<file path="config.mk">
export PLATFORM = ihp-sg13g2
export DESIGN_NAME = nibble_serial_add_sub_flat
export DESIGN_NICKNAME = d
export VERILOG_FILES = /design/src/rtl/nibble_serial_add_sub_if.sv /design/src/rtl/nibble_serial_add_sub.sv /design/src/flat_wrapper.sv
export SDC_FILE = /design/constraint.sdc
export NUM_CORES = 1
export LEC_CHECK = 0
export ABC_AREA = 1
export BUFFER_PORTS_ARGS = -buffer_cell sg13g2_buf_2
export CORE_AREA = 18 18 151 154
export CTS_BUF_LIST = sg13g2_buf_16
export DETAILED_ROUTE_END_ITERATION = 12
export DIE_AREA = 0 0 169 172
export GPL_ROUTABILITY_DRIVEN = 0
export PLACE_DENSITY = 0.52
export SYNTH_ARGS = -nofsm -noshare
export SYNTH_HDL_FRONTEND = slang
export SYNTH_SLANG_ARGS = --single-unit
export TNS_END_PERCENT = 10
</file>
<file path="constraint.sdc">
create_clock -name clk -period 2.25 [get_ports clk]
set_input_delay 0.225 -clock clk [delete_from_list [all_inputs] [get_ports clk]]
set_output_delay 0.225 -clock clk [all_outputs]
set_load 0.02 [all_outputs]
</file>
<file path="src/rtl/nibble_serial_add_sub_if.sv">
// Handshake and operand/result bundle for nibble_serial_add_sub.
// master: start, ctrl, a, b out; busy, done, sum, carry, overflow in.
// slave : the mirror image, used by the arithmetic block.
interface nibble_serial_add_sub_if #(
    parameter int unsigned NIBBLES = 4
);
    localparam int unsigned WIDTH = 4 * NIBBLES;

    logic             start;
    logic             ctrl;
    logic [WIDTH-1:0] a;
    logic [WIDTH-1:0] b;
    logic             busy;
    logic             done;
    logic [WIDTH-1:0] sum;
    logic             carry;
    logic             overflow;

    modport master (
        output start, ctrl, a, b,
        input  busy, done, sum, carry, overflow
    );

    modport slave (
        input  start, ctrl, a, b,
        output busy, done, sum, carry, overflow
    );
endinterface

</file>
<file path="src/rtl/nibble_serial_add_sub.sv">
// Word-wide add/subtract computed one 4-bit slice per clock, LSB nibble first.
// Ports:
//   clk        - system clock, rising edge
//   rst        - synchronous active-high reset
//   bus.start  - request, accepted in IDLE or DONE
//   bus.ctrl   - 0 = a+b, 1 = a-b (latched with start)
//   bus.a/b    - operands (latched with start)
//   bus.busy   - high while nibbles are processed
//   bus.done   - one-cycle pulse when results are valid
//   bus.sum    - result modulo 2^WIDTH
//   bus.carry  - carry out of MSB (subtract: 1 = no borrow)
//   bus.overflow - two's-complement signed overflow
module nibble_serial_add_sub #(
    parameter int unsigned NIBBLES = 4
) (
    input  logic                   clk,
    input  logic                   rst,
    nibble_serial_add_sub_if.slave bus
);
    localparam int unsigned WIDTH = 4 * NIBBLES;
    localparam int unsigned IDXW  = (NIBBLES > 1) ? $clog2(NIBBLES) : 1;

    typedef enum logic [1:0] {
        IDLE = 2'd0,
        BUSY = 2'd1,
        DONE = 2'd2
    } state_t;

    state_t            state_q, state_n;
    logic              busy_q, busy_n;
    logic              done_q, done_n;
    logic [WIDTH-1:0]  sum_q, sum_n;
    logic              carry_q, carry_n;
    logic              ovf_q, ovf_n;
    logic [IDXW-1:0]   idx_q, idx_n;
    logic [WIDTH-1:0]  a_q, a_n;
    logic [WIDTH-1:0]  b_q, b_n;
    logic              ctrl_q, ctrl_n;

    logic [3:0]        a_nib;
    logic [3:0]        b_nib;
    logic [3:0]        eb;
    logic [4:0]        nib_sum;

    // State and datapath registers
    always_ff @(posedge clk) begin
        if (rst) begin
            state_q <= IDLE;
            busy_q  <= 1'b0;
            done_q  <= 1'b0;
            sum_q   <= '0;
            carry_q <= 1'b0;
            ovf_q   <= 1'b0;
            idx_q   <= '0;
            a_q     <= '0;
            b_q     <= '0;
            ctrl_q  <= 1'b0;
        end else begin
            state_q <= state_n;
            busy_q  <= busy_n;
            done_q  <= done_n;
            sum_q   <= sum_n;
            carry_q <= carry_n;
            ovf_q   <= ovf_n;
            idx_q   <= idx_n;
            a_q     <= a_n;
            b_q     <= b_n;
            ctrl_q  <= ctrl_n;
        end
    end

    // Next-state, nibble slice and result update
    always_comb begin
        state_n = state_q;
        busy_n  = busy_q;
        done_n  = 1'b0;
        sum_n   = sum_q;
        carry_n = carry_q;
        ovf_n   = ovf_q;
        idx_n   = idx_q;
        a_n     = a_q;
        b_n     = b_q;
        ctrl_n  = ctrl_q;
        a_nib   = 4'h0;
        b_nib   = 4'h0;

        for (int unsigned i = 0; i < NIBBLES; i++) begin
            if (idx_q == IDXW'(i)) begin
                a_nib = a_q[4*i +: 4];
                b_nib = b_q[4*i +: 4];
            end
        end

        // Subtract is a + ~b + 1; the +1 arrives as the initial carry.
        eb      = b_nib ^ {4{ctrl_q}};
        nib_sum = {1'b0, a_nib} + {1'b0, eb} + 5'(carry_q);

        case (state_q)
            IDLE, DONE: begin
                if (bus.start) begin
                    state_n = BUSY;
                    busy_n  = 1'b1;
                    a_n     = bus.a;
                    b_n     = bus.b;
                    ctrl_n  = bus.ctrl;
                    carry_n = bus.ctrl;
                    idx_n   = '0;
                    sum_n   = '0;
                    ovf_n   = 1'b0;
                end else begin
                    state_n = IDLE;
                end
            end
            BUSY: begin
                for (int unsigned i = 0; i < NIBBLES; i++) begin
                    if (idx_q == IDXW'(i)) begin
                        sum_n[4*i +: 4] = nib_sum[3:0];
                    end
                end
                carry_n = nib_sum[4];
                if (idx_q == IDXW'(NIBBLES - 1)) begin
                    state_n = DONE;
                    busy_n  = 1'b0;
                    done_n  = 1'b1;
                    idx_n   = '0;
                    // Top nibble holds the word MSB, so signed overflow is decided here.
                    ovf_n   = (a_nib[3] == eb[3]) && (nib_sum[3] != a_nib[3]);
                end else begin
                    idx_n = idx_q + IDXW'(1);
                end
            end
            default: begin
                state_n = IDLE;
                busy_n  = 1'b0;
            end
        endcase
    end

    assign bus.busy     = busy_q;
    assign bus.done     = done_q;
    assign bus.sum      = sum_q;
    assign bus.carry    = carry_q;
    assign bus.overflow = ovf_q;
endmodule

</file>
<file path="src/flat_wrapper.sv">
// flat-port wrapper written by rule: the top's interface ports become plain ports
module nibble_serial_add_sub_flat 
#(
    parameter int unsigned NIBBLES = 4
)
  (clk, rst, bus_start, bus_ctrl, bus_a, bus_b, bus_busy, bus_done, bus_sum, bus_carry, bus_overflow);
  nibble_serial_add_sub_if #(.NIBBLES(NIBBLES)) bus_i ();
  input  logic clk;
  input  logic rst;
  input wire logic [$bits(bus_i.start)-1:0] bus_start;
  input wire logic [$bits(bus_i.ctrl)-1:0] bus_ctrl;
  input wire logic [$bits(bus_i.a)-1:0] bus_a;
  input wire logic [$bits(bus_i.b)-1:0] bus_b;
  output wire logic [$bits(bus_i.busy)-1:0] bus_busy;
  output wire logic [$bits(bus_i.done)-1:0] bus_done;
  output wire logic [$bits(bus_i.sum)-1:0] bus_sum;
  output wire logic [$bits(bus_i.carry)-1:0] bus_carry;
  output wire logic [$bits(bus_i.overflow)-1:0] bus_overflow;
  assign bus_i.start = bus_start;
  assign bus_i.ctrl = bus_ctrl;
  assign bus_i.a = bus_a;
  assign bus_i.b = bus_b;
  assign bus_busy = bus_i.busy;
  assign bus_done = bus_i.done;
  assign bus_sum = bus_i.sum;
  assign bus_carry = bus_i.carry;
  assign bus_overflow = bus_i.overflow;
  nibble_serial_add_sub #(.NIBBLES(NIBBLES)) u_core (.clk(clk), .rst(rst), .bus(bus_i));
endmodule
</file>
# Word level (Yosys, flattened, before mapping)
# Cells that the tools add are included.
# W data, S select, Z words.
# word_totals
reg_bits,57
output_inout_bits,20
# op_classes
n_addsub,3
n_eq_ne,12
n_mux,29
n_bitwise,2
reduce_logical,13
# ops
op,count
$mux W4,12
$pmux W16 S2,1
$mux W16,1
$reduce_and A3 Y1,4
$ne A2 B1 Y1 const B,4
$pmux W2 S2,2
$mux W1,7
$eq A2 B2 Y1 const B,3
$mux W2,3
$pmux W1 S2,3
$reduce_and A2 Y1,3
$add A4 B4 Y5,1
$add A5 B1 Y5,1
$eq A2 B1 Y1 const B,2
$logic_not A2 Y1,2
$reduce_or A2 Y1,2
$xor A4 B4 Y4,1
$add A2 B1 Y2 const B,1
$ne A2 B2 Y1 const B,1
$reduce_bool A2 Y1,1
$eq A1 B1 Y1,1
$logic_and A1 B1 Y1,1
$ne A1 B1 Y1,1
$not A1 Y1,1

# Depth between registers and ports, before layout
# Gate-level depths: netlist of run 1.
# depth
ltp_word,12
ltp_mapped,18

# Worst setup path before layout of run 1
# OpenSTA, ideal clock, no wires.
# synth_path
path_type,flip-flop to flip-flop
start,reg u_core.idx_q[1]
end,reg u_core.sum_q[15] (netlist: u_core.bus.sum[15])
arrival_time_ns,1.200
required_time_ns,2.124
path_slack_ns,0.924
stages_incl_launch_ff,18
n_path_buf,1
synth_period_minus_slack_ns,1.326
cell_sequence,dfrbpq_1 > buf_16 > nor2_2 > nand2_2 > inv_1 > nor2_1 > nand2_2 > nand2_2 > nand2_1 > nand2_1 > nand2_2 > nor2b_2 > nor2b_2 > nor2b_2 > nor3_1 > nor2b_2 > nand3_1 > a21oi_1
# synth_via
elab_chain_len,10
# synth_rtl
item,line_no,source
start: declaration,nibble_serial_add_sub.sv:35,"logic [IDXW-1:0] idx_q, idx_n;"
start signal: assignment,nibble_serial_add_sub.sv:65,idx_q <= idx_n;
$logic_not A2 Y1,nibble_serial_add_sub.sv:88,if (idx_q == IDXW'(i)) begin
$mux W4 (4 in series),nibble_serial_add_sub.sv:88,
$xor A4 B4 Y4,nibble_serial_add_sub.sv:95,eb = b_nib ^ {4{ctrl_q}};
$add A4 B4 Y5,nibble_serial_add_sub.sv:96,"nib_sum = {1'b0, a_nib} + {1'b0, eb} + 5'(carry_q);"
$add A5 B1 Y5,nibble_serial_add_sub.sv:96,
$mux W4,nibble_serial_add_sub.sv:116,if (idx_q == IDXW'(i)) begin
$pmux W16 S2,nibble_serial_add_sub.sv:98,case (state_q)
end signal: assignment,nibble_serial_add_sub.sv:62,sum_q <= sum_n;
end: declaration,nibble_serial_add_sub.sv:32,"logic [WIDTH-1:0] sum_q, sum_n;"
# Parallel ways exist; a longest one is shown, timed or not. The select of a mux whose other input is x is not followed.
# A chain may end at the register's enable or synchronous reset.

# Worst setup path after layout of run 1
# layout_path
start,reg u_core.idx_q[0]
end,reg u_core.sum_q[11] (netlist: u_core.bus.sum[11])
# Same word-level chain as after synthesis.

==> flow_metrics.py, run 1 <==
metrics = {
    "sta": {
        "timing_hold_violations_final": 0,
        "max_freq_mhz": 564.1,
        "rsz0062_at_grt": "no",
        "fin_skew_ns": 0.01560,
        "finalSetupTns_ns": 0,
        "maxSlewViolCount": 0,
        "drv_fanout": 1,
        "setup_violations": 0,
        "fin_crit_ns": 1.773,
        "maxSlewHeadroom_pct": 82.16,
        "worst_slew_pin_slew_ns": 0.4472,
        "period_share_pct": 78.79,
    },
    "drt": {
        "vias": 2421,
        "top_layer": "Metal4",
        "dr_wl_metal4_um": 70,
        "wl_metal2_um": 5940,
        "dr.first_iter.drc_count": 92,
        "drt_wl_total_um": 10430,
        "wl_metal3_um": 4418,
        "ant_nets": 0,
        "dr.pass1.iters": 4,
        "wl_per_cell_um": 21.55,
        "drc_errors": 0,
        "viasPerCell": 5.002,
    },
    "clock_network": {
        "tritoncts": "built",
        "clockBufferDepth": 2,
        "clock_latency_ns": 0.22,
        "cts.clk_slew.worst_paths_ns": 0.02,
        "cts-resized-gates": 0,
        "ctsHoldBuffers": 0,
        "htreeDepth": 4,
        "clockRootBuffer": "buf_16",
        "numCtsBuffers": 17,
        "cts_sinks": 57,
        "post-cts-setup-buffers": 0,
    },
    "floorplanning": {
        "initial_core_util_pct": 29.80,
        "tapCellCount": 0,
        "die-area_um2": 29070,
        "ios": 56,
        "fp-row-count": 35,
        "core_um2": 17530,
        "die_w_um": 169,
        "die_h_um": 172,
    },
    "yosys": {
        "synthCells": 344,
        "synthTopCellsByArea": "dfrbpq_1 53%, a21oi_1 9.7%, o21ai_1 9.6%",
        "syn_area_per_cell_um2": 15.19,
        "yosysWarningCount": 1,
        "synth_top_area_share_pct": 53.46,
        "syn_area_um2": 5224,
        "synth_ff_type": "dfrbpq_1",
        "seq_area_frac_synth_pct": 53.46,
        "synth_top_area_cell": "dfrbpq_1",
        "ys_ff_latch": 57,
        "synth_cell_types": 26,
    },
    "finish": {
        "syn_to_final_growth_pct": 32.44,
        "layout-drive-gt1-share_pct": 19.01,
        "n_fill_cell": 1148,
        "mostFrequentLayoutCells": "57 x dfrbpq_1, 57 x tiehi, 56 x a21oi_1",
        "layout.cells.non_filler": 484,
        "nets": 515,
        "diodes": 0,
        "fin_util_pct": 39.47,
    },
    "critical_path": {
        "crit_slowest_cell": "dfrbpq_1",
        "crit_required_ns": 2.32,
        "critical-path-top-delay-family": "simple AND/OR/NAND/NOR gates",
        "worst_ep_arrival_time_ns": 1.84,
        "critical_path.max_stage_delay_ns": 0.21,
        "critical_path_buf_inv_count": 2,
        "critical_path_class": "flip-flop to flip-flop",
        "worstSetupStartpointType": "flip-flop",
        "endpoint_kind": "flip-flop",
        "path_max_fanout": 8,
        "path_cells": "buf_1 -> nand2_2 -> inv_2 -> a22oi_1 -> nand2_1 -> xnor2_1 -> xnor2_1 -> nor2b_2 -> nor3_1 -> nor2b_2 -> nand2_1 -> a21oi_1",
    },
    "pwr": {
        "ir_drop_v": 0.009422,
        "leakage_nw": 693.8,
        "pwr_density_cell_nw_per_um2": 468.5,
    },
    "placement": {
        "numPortBuffers": 55,
        "dpl.cell_count": 460,
        "hpwl_um": 8400,
    },
    "grt": {
        "gr-usage-all-layers_pct": 5.196,
        "grt_max_degree": 17,
        "grt_antenna_before_repair": 0,
        "grt_pass1_vias": 2521,
        "grt_pass1_wl_um": 16370,
        "grt_overflow": 0,
    },
    "outcome": {
        "status": "complete, but fails checks",
        "violations": "max-fanout violations",
    },
    "worst_hold_path": {
        "hold_path.class": "primary input to flip-flop",
    },
    "flow_run": {
        "max_cap_viol_count": 0,
    },
}
-- registers in the layout, indices dropped and copies added (netlist names) --
| name | cells |
|---|---|
| u_core.a_q | 16 |
| u_core.b_q | 16 |
| u_core.bus.busy | 1 |
| u_core.bus.carry | 1 |
| u_core.bus.done | 1 |
| u_core.bus.overflow | 1 |
| u_core.bus.sum | 16 |
| u_core.ctrl_q | 1 |
| u_core.idx_q | 2 |
| u_core.state_q | 2 |
-- area by class of cell --
| cell class | count | area [um^2] | area share, % |
|---|---|---|---|
| inverters | 50 | 277.6 | 4.013 |
| multi-input cells | 217 | 1952 | 28.22 |
| tie cells | 57 | 413.7 | 5.980 |
| repair buffers | 79 | 673.1 | 9.730 |
| clock buffers | 17 | 771.1 | 11.15 |
| clock inverters | 7 | 38.10 | 0.5507 |
| flip-flops and latches | 57 | 2792 | 40.36 |
-- cell usage after synthesis (all sizes together), types with 3 or more instances --
library cell	count
nor2b	6
dfrbpq	57
nand2b	3
buf	19
o21ai	55
nor3	4
nand3	12
nand2	43
nor2	23
a21oi	58
inv	50
a22oi	6
xnor2	3
-- metrics by stage --
step | instance area (um^2) | power [mW] | hold WS [ns] | setup slack [ns]
finish | 6918 | 3.241 | 0.1371 | 0.4772
global route | 6918 | 3.361 | 0.09288 | 0.2977
CTS | 6918 | 3.271 | 0.1243 | 0.5079
detailed placement | 6109 | 1.774 | 0.2679 | 0.5295
global placement | 6109 | 1.770 | 0.2659 | 0.5583
floorplan | 5630 | 1.680 | 0.2472 | 0.9235
-- report_power, final --
group	internal [mW]	switching, mW	total (mW)
registers	1.47	0.0275	1.49
logic	0.0997	0.169	0.268
clock network	1.10	0.384	1.48
-- worst register-to-register path: cells and delay by family, from the launching register on --
| family | cells | stage delay [ns] |
|---|---|---|
| buf+inv | 2 | 0.32 |
| compound gates | 2 | 0.18 |
| flops | 1 | 0.21 |
| xor+xnor | 2 | 0.30 |
| simple gates | 6 | 0.61 |
-- logic make-up (layout without fill, tap and decap cells) --
kind of cell	after synthesis	count (layout)	synth area share (%)
compound gates	121	121	21.60
xor+xnor	3	3	0.8337
buf+inv	69	153	9.031
flops	57	57	53.46
other cells	1	57	0.1389
simple gates	93	93	14.94
-- metal layers --
| layer | GRT usage (%) | vias up |
|---|---|---|
| Metal1 | - | 1402 |
| Metal2 | 13.47 | 1007 |
| Metal3 | 8.021 | 12 |
| Metal4 | 0 | 0 |
| Metal5 | 0 | - |
-- path summary, 6_finish.rpt --
| check | depth (start not counted) | end | slack [ns] | startpoint |
|---|---|---|---|---|
| worst max-delay path | 12 | u_core.bus.sum[11] | 0.48 | u_core.idx_q[0] |
| worst max register to register | 12 | u_core.bus.sum[11] | 0.48 | u_core.idx_q[0] |
| worst min-delay path | 2 | u_core.bus.done | 0.14 | rst |
| worst min register to register | 1 | u_core.bus.busy | 0.27 | u_core.state_q[0] |
Note: power is estimated with default switching activity, not from simulation.
==> run 2: changes to the inputs <==
--- a/config.mk
+++ b/config.mk
@@ -12,7 +12,7 @@
 export DETAILED_ROUTE_END_ITERATION = 12
 export DIE_AREA = 0 0 169 172
 export GPL_ROUTABILITY_DRIVEN = 0
-export PLACE_DENSITY = 0.52
+export PLACE_DENSITY = 0.54
 export SYNTH_ARGS = -nofsm -noshare
 export SYNTH_HDL_FRONTEND = slang
 export SYNTH_SLANG_ARGS = --single-unit
==> constraint.sdc (replaced) <==
create_clock -name clk -period 1.6 [get_ports clk]
set_input_delay 0.16 -clock clk [delete_from_list [all_inputs] [get_ports clk]]
set_output_delay 0.16 -clock clk [all_outputs]
set_load 0.02 [all_outputs]
==> flow_metrics.py, run 2 (synthesis results as in run 1) <==
metrics = {
    "finish": {
        "mostFrequentLayoutCells": "57 x tiehi, 56 x a21oi_1, 56 x buf_2",
        "nets": 528,
        "diodes": 0,
        "multi_input_area_um2": 1963,
        "n_fill_cell": 1141,
        "syn_to_final_growth_pct": 35.53,
        "final_common_cell": "tiehi",
        "register_area_um2": 2796,
        "final_area_um2": 7080,
        "layout-drive-gt1-share_pct": 20.52,
    },
    "critical_path": {
        "critical_path_buf_inv_count": 2,
        "critical-path-top-delay-family": "simple AND/OR/NAND/NOR gates",
        "worstSetupStartpointType": "flip-flop",
        "reg2reg_depth": 17,
        "critical_path.max_stage_delay_ns": 0.23,
        "reg2reg_to": "u_core.bus.sum[7]",
        "crit_start": "u_core.idx_q[1]",
        "endpoint_kind": "flip-flop",
        "worst_r2r_startpoint": "u_core.idx_q[1]",
        "crit_required_ns": 1.68,
        "path_max_fanout": 6,
        "path_depth": 17,
        "path_cells": "inv_2 -> nor2_2 -> nand2_1 -> nand2_1 -> nor2_2 -> nand2_2 -> nand2_1 -> nand2_1 -> nand2_2 -> nor2b_2 -> nor2b_2 -> nor2b_2 -> nor2_2 -> inv_2 -> nand2_2 -> nand3_1 -> a21oi_1",
        "worst_ep_arrival_time_ns": 1.55,
        "ff2ff_setup_slack_ns": 0.13,
        "critical_path_class": "flip-flop to flip-flop",
        "setup.worst_path.end": "u_core.bus.sum[7]",
        "crit_slowest_cell": "dfrbpq_2",
        "cp_common_cell": "nand2_1",
    },
    "floorplanning": {
        "die-area_um2": 29070,
        "die_w_um": 169,
        "core_um2": 17530,
        "ios": 56,
        "tapCellCount": 0,
        "fp-row-count": 35,
        "initial_core_util_pct": 29.80,
        "die_h_um": 172,
    },
    "drt": {
        "wl_per_cell_um": 21.63,
        "drt_wl_total_um": 10750,
        "drc_errors": 0,
        "dr.pass1.iters": 4,
        "dr.first_iter.drc_count": 44,
        "vias": 2544,
        "ant_nets": 0,
        "wl_metal3_um": 4686,
        "wl_metal2_um": 5954,
        "dr_wl_metal4_um": 109,
        "viasPerCell": 5.119,
    },
    "grt": {
        "grt_antenna_before_repair": 0,
        "grt_overflow": 0,
        "grt_pass1_vias": 2663,
        "grt_max_degree": 17,
        "gr-usage-all-layers_pct": 5.214,
        "grt_pass1_wl_um": 16620,
    },
    "placement": {
        "numPortBuffers": 55,
        "hpwl_um": 8496,
        "postPlaceCellArea_um2": 6176,
        "place_ws_ns": 0.06613,
    },
    "sta": {
        "setup_violations": 0,
        "max_freq_mhz": 678.4,
        "timing_hold_violations_final": 0,
        "maxSlewViolCount": 0,
        "maxSlewHeadroom_pct": 80.56,
        "worst_slew_pin_slew_ns": 0.4874,
        "fin_crit_ns": 1.474,
        "fin_skew_ns": 0.005817,
        "drv_fanout": 1,
        "setup_slack_ns": 0.1259,
        "period_share_pct": 92.13,
    },
    "pwr": {
        "leakage_nw": 684.8,
        "power_mw": 4.589,
        "ir_drop_v": 0.01036,
        "pwr_density_cell_nw_per_um2": 648.2,
    },
    "clock_network": {
        "numCtsBuffers": 17,
        "cts_sinks": 57,
        "tritoncts": "built",
        "cts.clk_slew.worst_paths_ns": 0.02,
        "clockRootBuffer": "buf_16",
        "ctsHoldBuffers": 0,
        "htreeDepth": 4,
        "clock_latency_ns": 0.21,
        "clockBufferDepth": 2,
    },
    "outcome": {
        "status": "complete, but fails checks",
        "violations": "max-fanout violations",
    },
    "flow_run": {
        "max_cap_viol_count": 0,
    },
    "worst_hold_path": {
        "hold_path.class": "primary input to flip-flop",
        "worstHoldStart": "rst",
        "whs_path_depth": 2,
    },
}
## run 2: changes by cell type in the layout (fill, tap and decap cells not counted)
cell / previous run / this run
buf_8: 0 / 3
buf_2: 55 / 56
inv_2: 3 / 4
nand2_1: 36 / 34
nor2_2: 4 / 5
nand2_2: 7 / 9
buf_1: 24 / 33
nor2_1: 19 / 18
dfrbpq_2: 0 / 2
inv_1: 54 / 53
dfrbpq_1: 57 / 55
## run 2: final cells by class
| class | count | share of cell area [%] |
|---|---|---|
| clock buffer | 17 | 10.89 |
| inverter | 50 | 3.947 |
| tie | 57 | 5.843 |
| timing repair buffer | 92 | 11.56 |
| clock inverter | 7 | 0.5382 |
| sequential | 57 | 39.49 |
| multi-input combinational | 217 | 27.73 |
## run 2: worst register-to-register path: stages, from the launching register on
cell	delay [ns]
dfrbpq_2	0.23
inv_2	0.07
nor2_2	0.12
nand2_1	0.08
nand2_1	0.06
nor2_2	0.04
nand2_2	0.04
nand2_1	0.06
nand2_1	0.04
nand2_2	0.05
nor2b_2	0.09
nor2b_2	0.06
nor2b_2	0.05
nor2_2	0.08
inv_2	0.05
nand2_2	0.04
nand3_1	0.08
a21oi_1	0.10
## run 2: per-layer routing
metal / up-vias / global-route usage (%) / part of all wire, %
Metal5: - / 0 / 0
Metal4: 0 / 0 / 1.0
Metal3: 28 / 8.248 / 44
Metal2: 1091 / 13.24 / 55
Metal1: 1425 / - / -
## run 2: power breakdown
group | total [mW] | internal, mW | switching, mW
sequential | 2.11 | 2.06 | 0.0425
combinational | 0.397 | 0.157 | 0.240
clock | 2.09 | 1.54 | 0.545
total | 4.59 | 3.76 | 0.827
## run 2: worst min path at each step
stage,to
2_1_floorplan,u_core.bus.busy
3_3_place_gp,u_core.bus.busy
3_5_place_dp,u_core.bus.busy
4_1_cts,u_core.state_q[1]
5_1_grt,u_core.bus.done
6_report,u_core.state_q[1]
## run 2: what timing repair did
| item | CTS | global route |
|---|---|---|
| setup buffers | 0 | 4 |
| setup endpoints to repair | 0 | 11 |
| gates resized for setup | 0 | 10 |
## run 2: per-stage QoR
stage	std cells	utilization [%]	TNS, ns	hold slack (ns)
6_report	497	40.39	0	0.09763
5_1_grt	497	40.39	-0.03323	0.08976
4_1_cts	493	39.86	0	0.07888
3_5_place_dp	469	35.24	0	0.2704
3_3_place_gp	469	35.24	0	0.2646
2_1_floorplan	400	-	0	0.2472
==> run 3: changes to the inputs <==
==> constraint.sdc (replaced) <==
create_clock -name clk -period 1.3 [get_ports clk]
set_input_delay 0.13 -clock clk [delete_from_list [all_inputs] [get_ports clk]]
set_output_delay 0.13 -clock clk [all_outputs]
set_load 0.02 [all_outputs]
==> flow_metrics.py, run 3 (synthesis results as in run 1) <==
metrics = {
    "outcome": {
        "status": "complete, but fails checks",
        "violations": "max-fanout violations, negative setup slack",
    },
    "drt": {
        "vias": 2603,
        "ant_nets": 0,
        "viasPerCell": 4.921,
        "wl_per_cell_um": 20.57,
        "dr.first_iter.drc_count": 83,
        "drc_errors": 0,
        "dr.pass1.iters": 4,
        "drt_wl_total_um": 10880,
    },
    "clock_network": {
        "clockBufferDepth": 2,
        "tritoncts": "built",
        "htreeDepth": 4,
        "clockRootBuffer": "buf_16",
        "numCtsBuffers": 17,
        "cts_sinks": 57,
        "clock_latency_ns": 0.21,
        "ctsHoldBuffers": 0,
        "cts.clk_slew.worst_paths_ns": 0.02,
    },
    "floorplanning": {
        "die-area_um2": 29070,
        "tapCellCount": 0,
        "die_h_um": 172,
        "initial_core_util_pct": 29.80,
        "core_um2": 17530,
        "die_w_um": 169,
        "ios": 56,
        "fp-row-count": 35,
    },
    "critical_path": {
        "crit_required_ns": 1.39,
        "endpoint_kind": "flip-flop",
        "reg2reg_depth": 15,
        "critical_path_class": "flip-flop to flip-flop",
        "worstSetupStartpointType": "flip-flop",
        "worst_ep_arrival_time_ns": 1.58,
        "path_max_fanout": 6,
    },
    "finish": {
        "layout-drive-gt1-share_pct": 20.79,
        "nets": 552,
        "final_area_um2": 7272,
        "syn_to_final_growth_pct": 39.22,
        "mostFrequentLayoutCells": "66 x buf_2, 61 x inv_1, 57 x tiehi",
        "final_common_cell": "buf_2",
        "diodes": 0,
        "fin_util_pct": 41.49,
    },
    "sta": {
        "max_freq_mhz": 672.9,
        "finalSetupTns_ns": -1.619,
        "maxSlewHeadroom_pct": 90.67,
        "worst_slew_pin_slew_ns": 0.2338,
        "timing_hold_violations_final": 0,
        "setup_slack_ns": -0.1861,
        "period_share_pct": 114.3,
        "setup_violations": 18,
        "drv_fanout": 1,
        "fin_skew_ns": 0.009334,
        "rsz0062_at_grt": "yes",
        "maxSlewViolCount": 0,
        "fin_crit_ns": 1.486,
    },
    "grt": {
        "gr-usage-all-layers_pct": 5.358,
        "grt_antenna_before_repair": 0,
        "grt_pass1_wl_um": 17050,
        "grt_max_degree": 17,
        "grt_overflow": 0,
        "grt_pass1_vias": 2762,
    },
    "worst_hold_path": {
        "whs_path_depth": 2,
        "hold_path.class": "primary input to flip-flop",
    },
    "placement": {
        "postPlaceCellArea_um2": 6383,
        "hpwl_um": 8798,
        "place_ws_ns": -0.2423,
        "numPortBuffers": 55,
    },
    "flow_run": {
        "max_cap_viol_count": 0,
    },
    "pwr": {
        "pwr_density_cell_nw_per_um2": 786.4,
        "leakage_nw": 675.6,
        "ir_drop_v": 0.004358,
    },
}
run 3: path summary, 6_finish.rpt:
kind	from	end	slack, ns
worst max-delay path	u_core.idx_q[1]	u_core.bus.overflow	-0.19
worst min-delay path	rst	u_core.bus.done	0.05
worst max register to register	u_core.idx_q[1]	u_core.bus.overflow	-0.19
worst min register to register	u_core.state_q[0]	u_core.bus.busy	0.29
run 3: worst max-delay path, cell delays in order, from the launching register on:
cell      delay (ns)
dfrbpq_2        0.21
buf_2           0.09
nand2_2         0.07
buf_1           0.08
o21ai_1         0.08
nor2_2          0.09
nand3_1         0.12
a21oi_2         0.10
nor2b_2         0.05
nor2b_2         0.06
nor2b_2         0.05
nor2_2          0.07
inv_2           0.04
nand2_1         0.04
nand4_1         0.17
nand2_1         0.06
run 3: layer usage:
layer	vias up	track usage, %	part of all wire (%)	wire [um]
Metal1	1478	-	-	-
Metal5	-	0	0	0
Metal4	0	0.03214	1.7	186
Metal2	1100	13.77	57	6205
Metal3	25	8.332	41	4491
run 3: power breakdown:
part	internal, mW	total (mW)	switching, mW
clock network	1.92	2.62	0.706
logic	0.202	0.507	0.305
registers	2.54	2.59	0.0496
total	4.66	5.72	1.06
run 3: final cells by class:
cell class | instances | area, um^2
Clock buffer | 17 | 771.1
Clock inverter | 15 | 81.65
Fill cell | 1140 | 10260
Inverter | 50 | 279.4
Multi-Input combinational cell | 217 | 1969
Sequential cell | 57 | 2796
Tie cell | 57 | 413.7
Timing Repair Buffer | 116 | 961.6
run 3: repair_timing:
action                                  CTS  global route
resized for setup                         5             2
endpoints found under the setup margin   18            19
pin swaps                                 5             2
setup buffers                             2             0
run 3: stage by stage:
stage,cells,power (mW),hold WS [ns]
6_report,529,5.719,0.04810
5_1_grt,529,5.918,0.03104
2_1_floorplan,400,2.908,0.2399
3_5_place_dp,495,3.108,0.2679
3_3_place_gp,495,3.101,0.2656
4_1_cts,529,5.765,0.03517
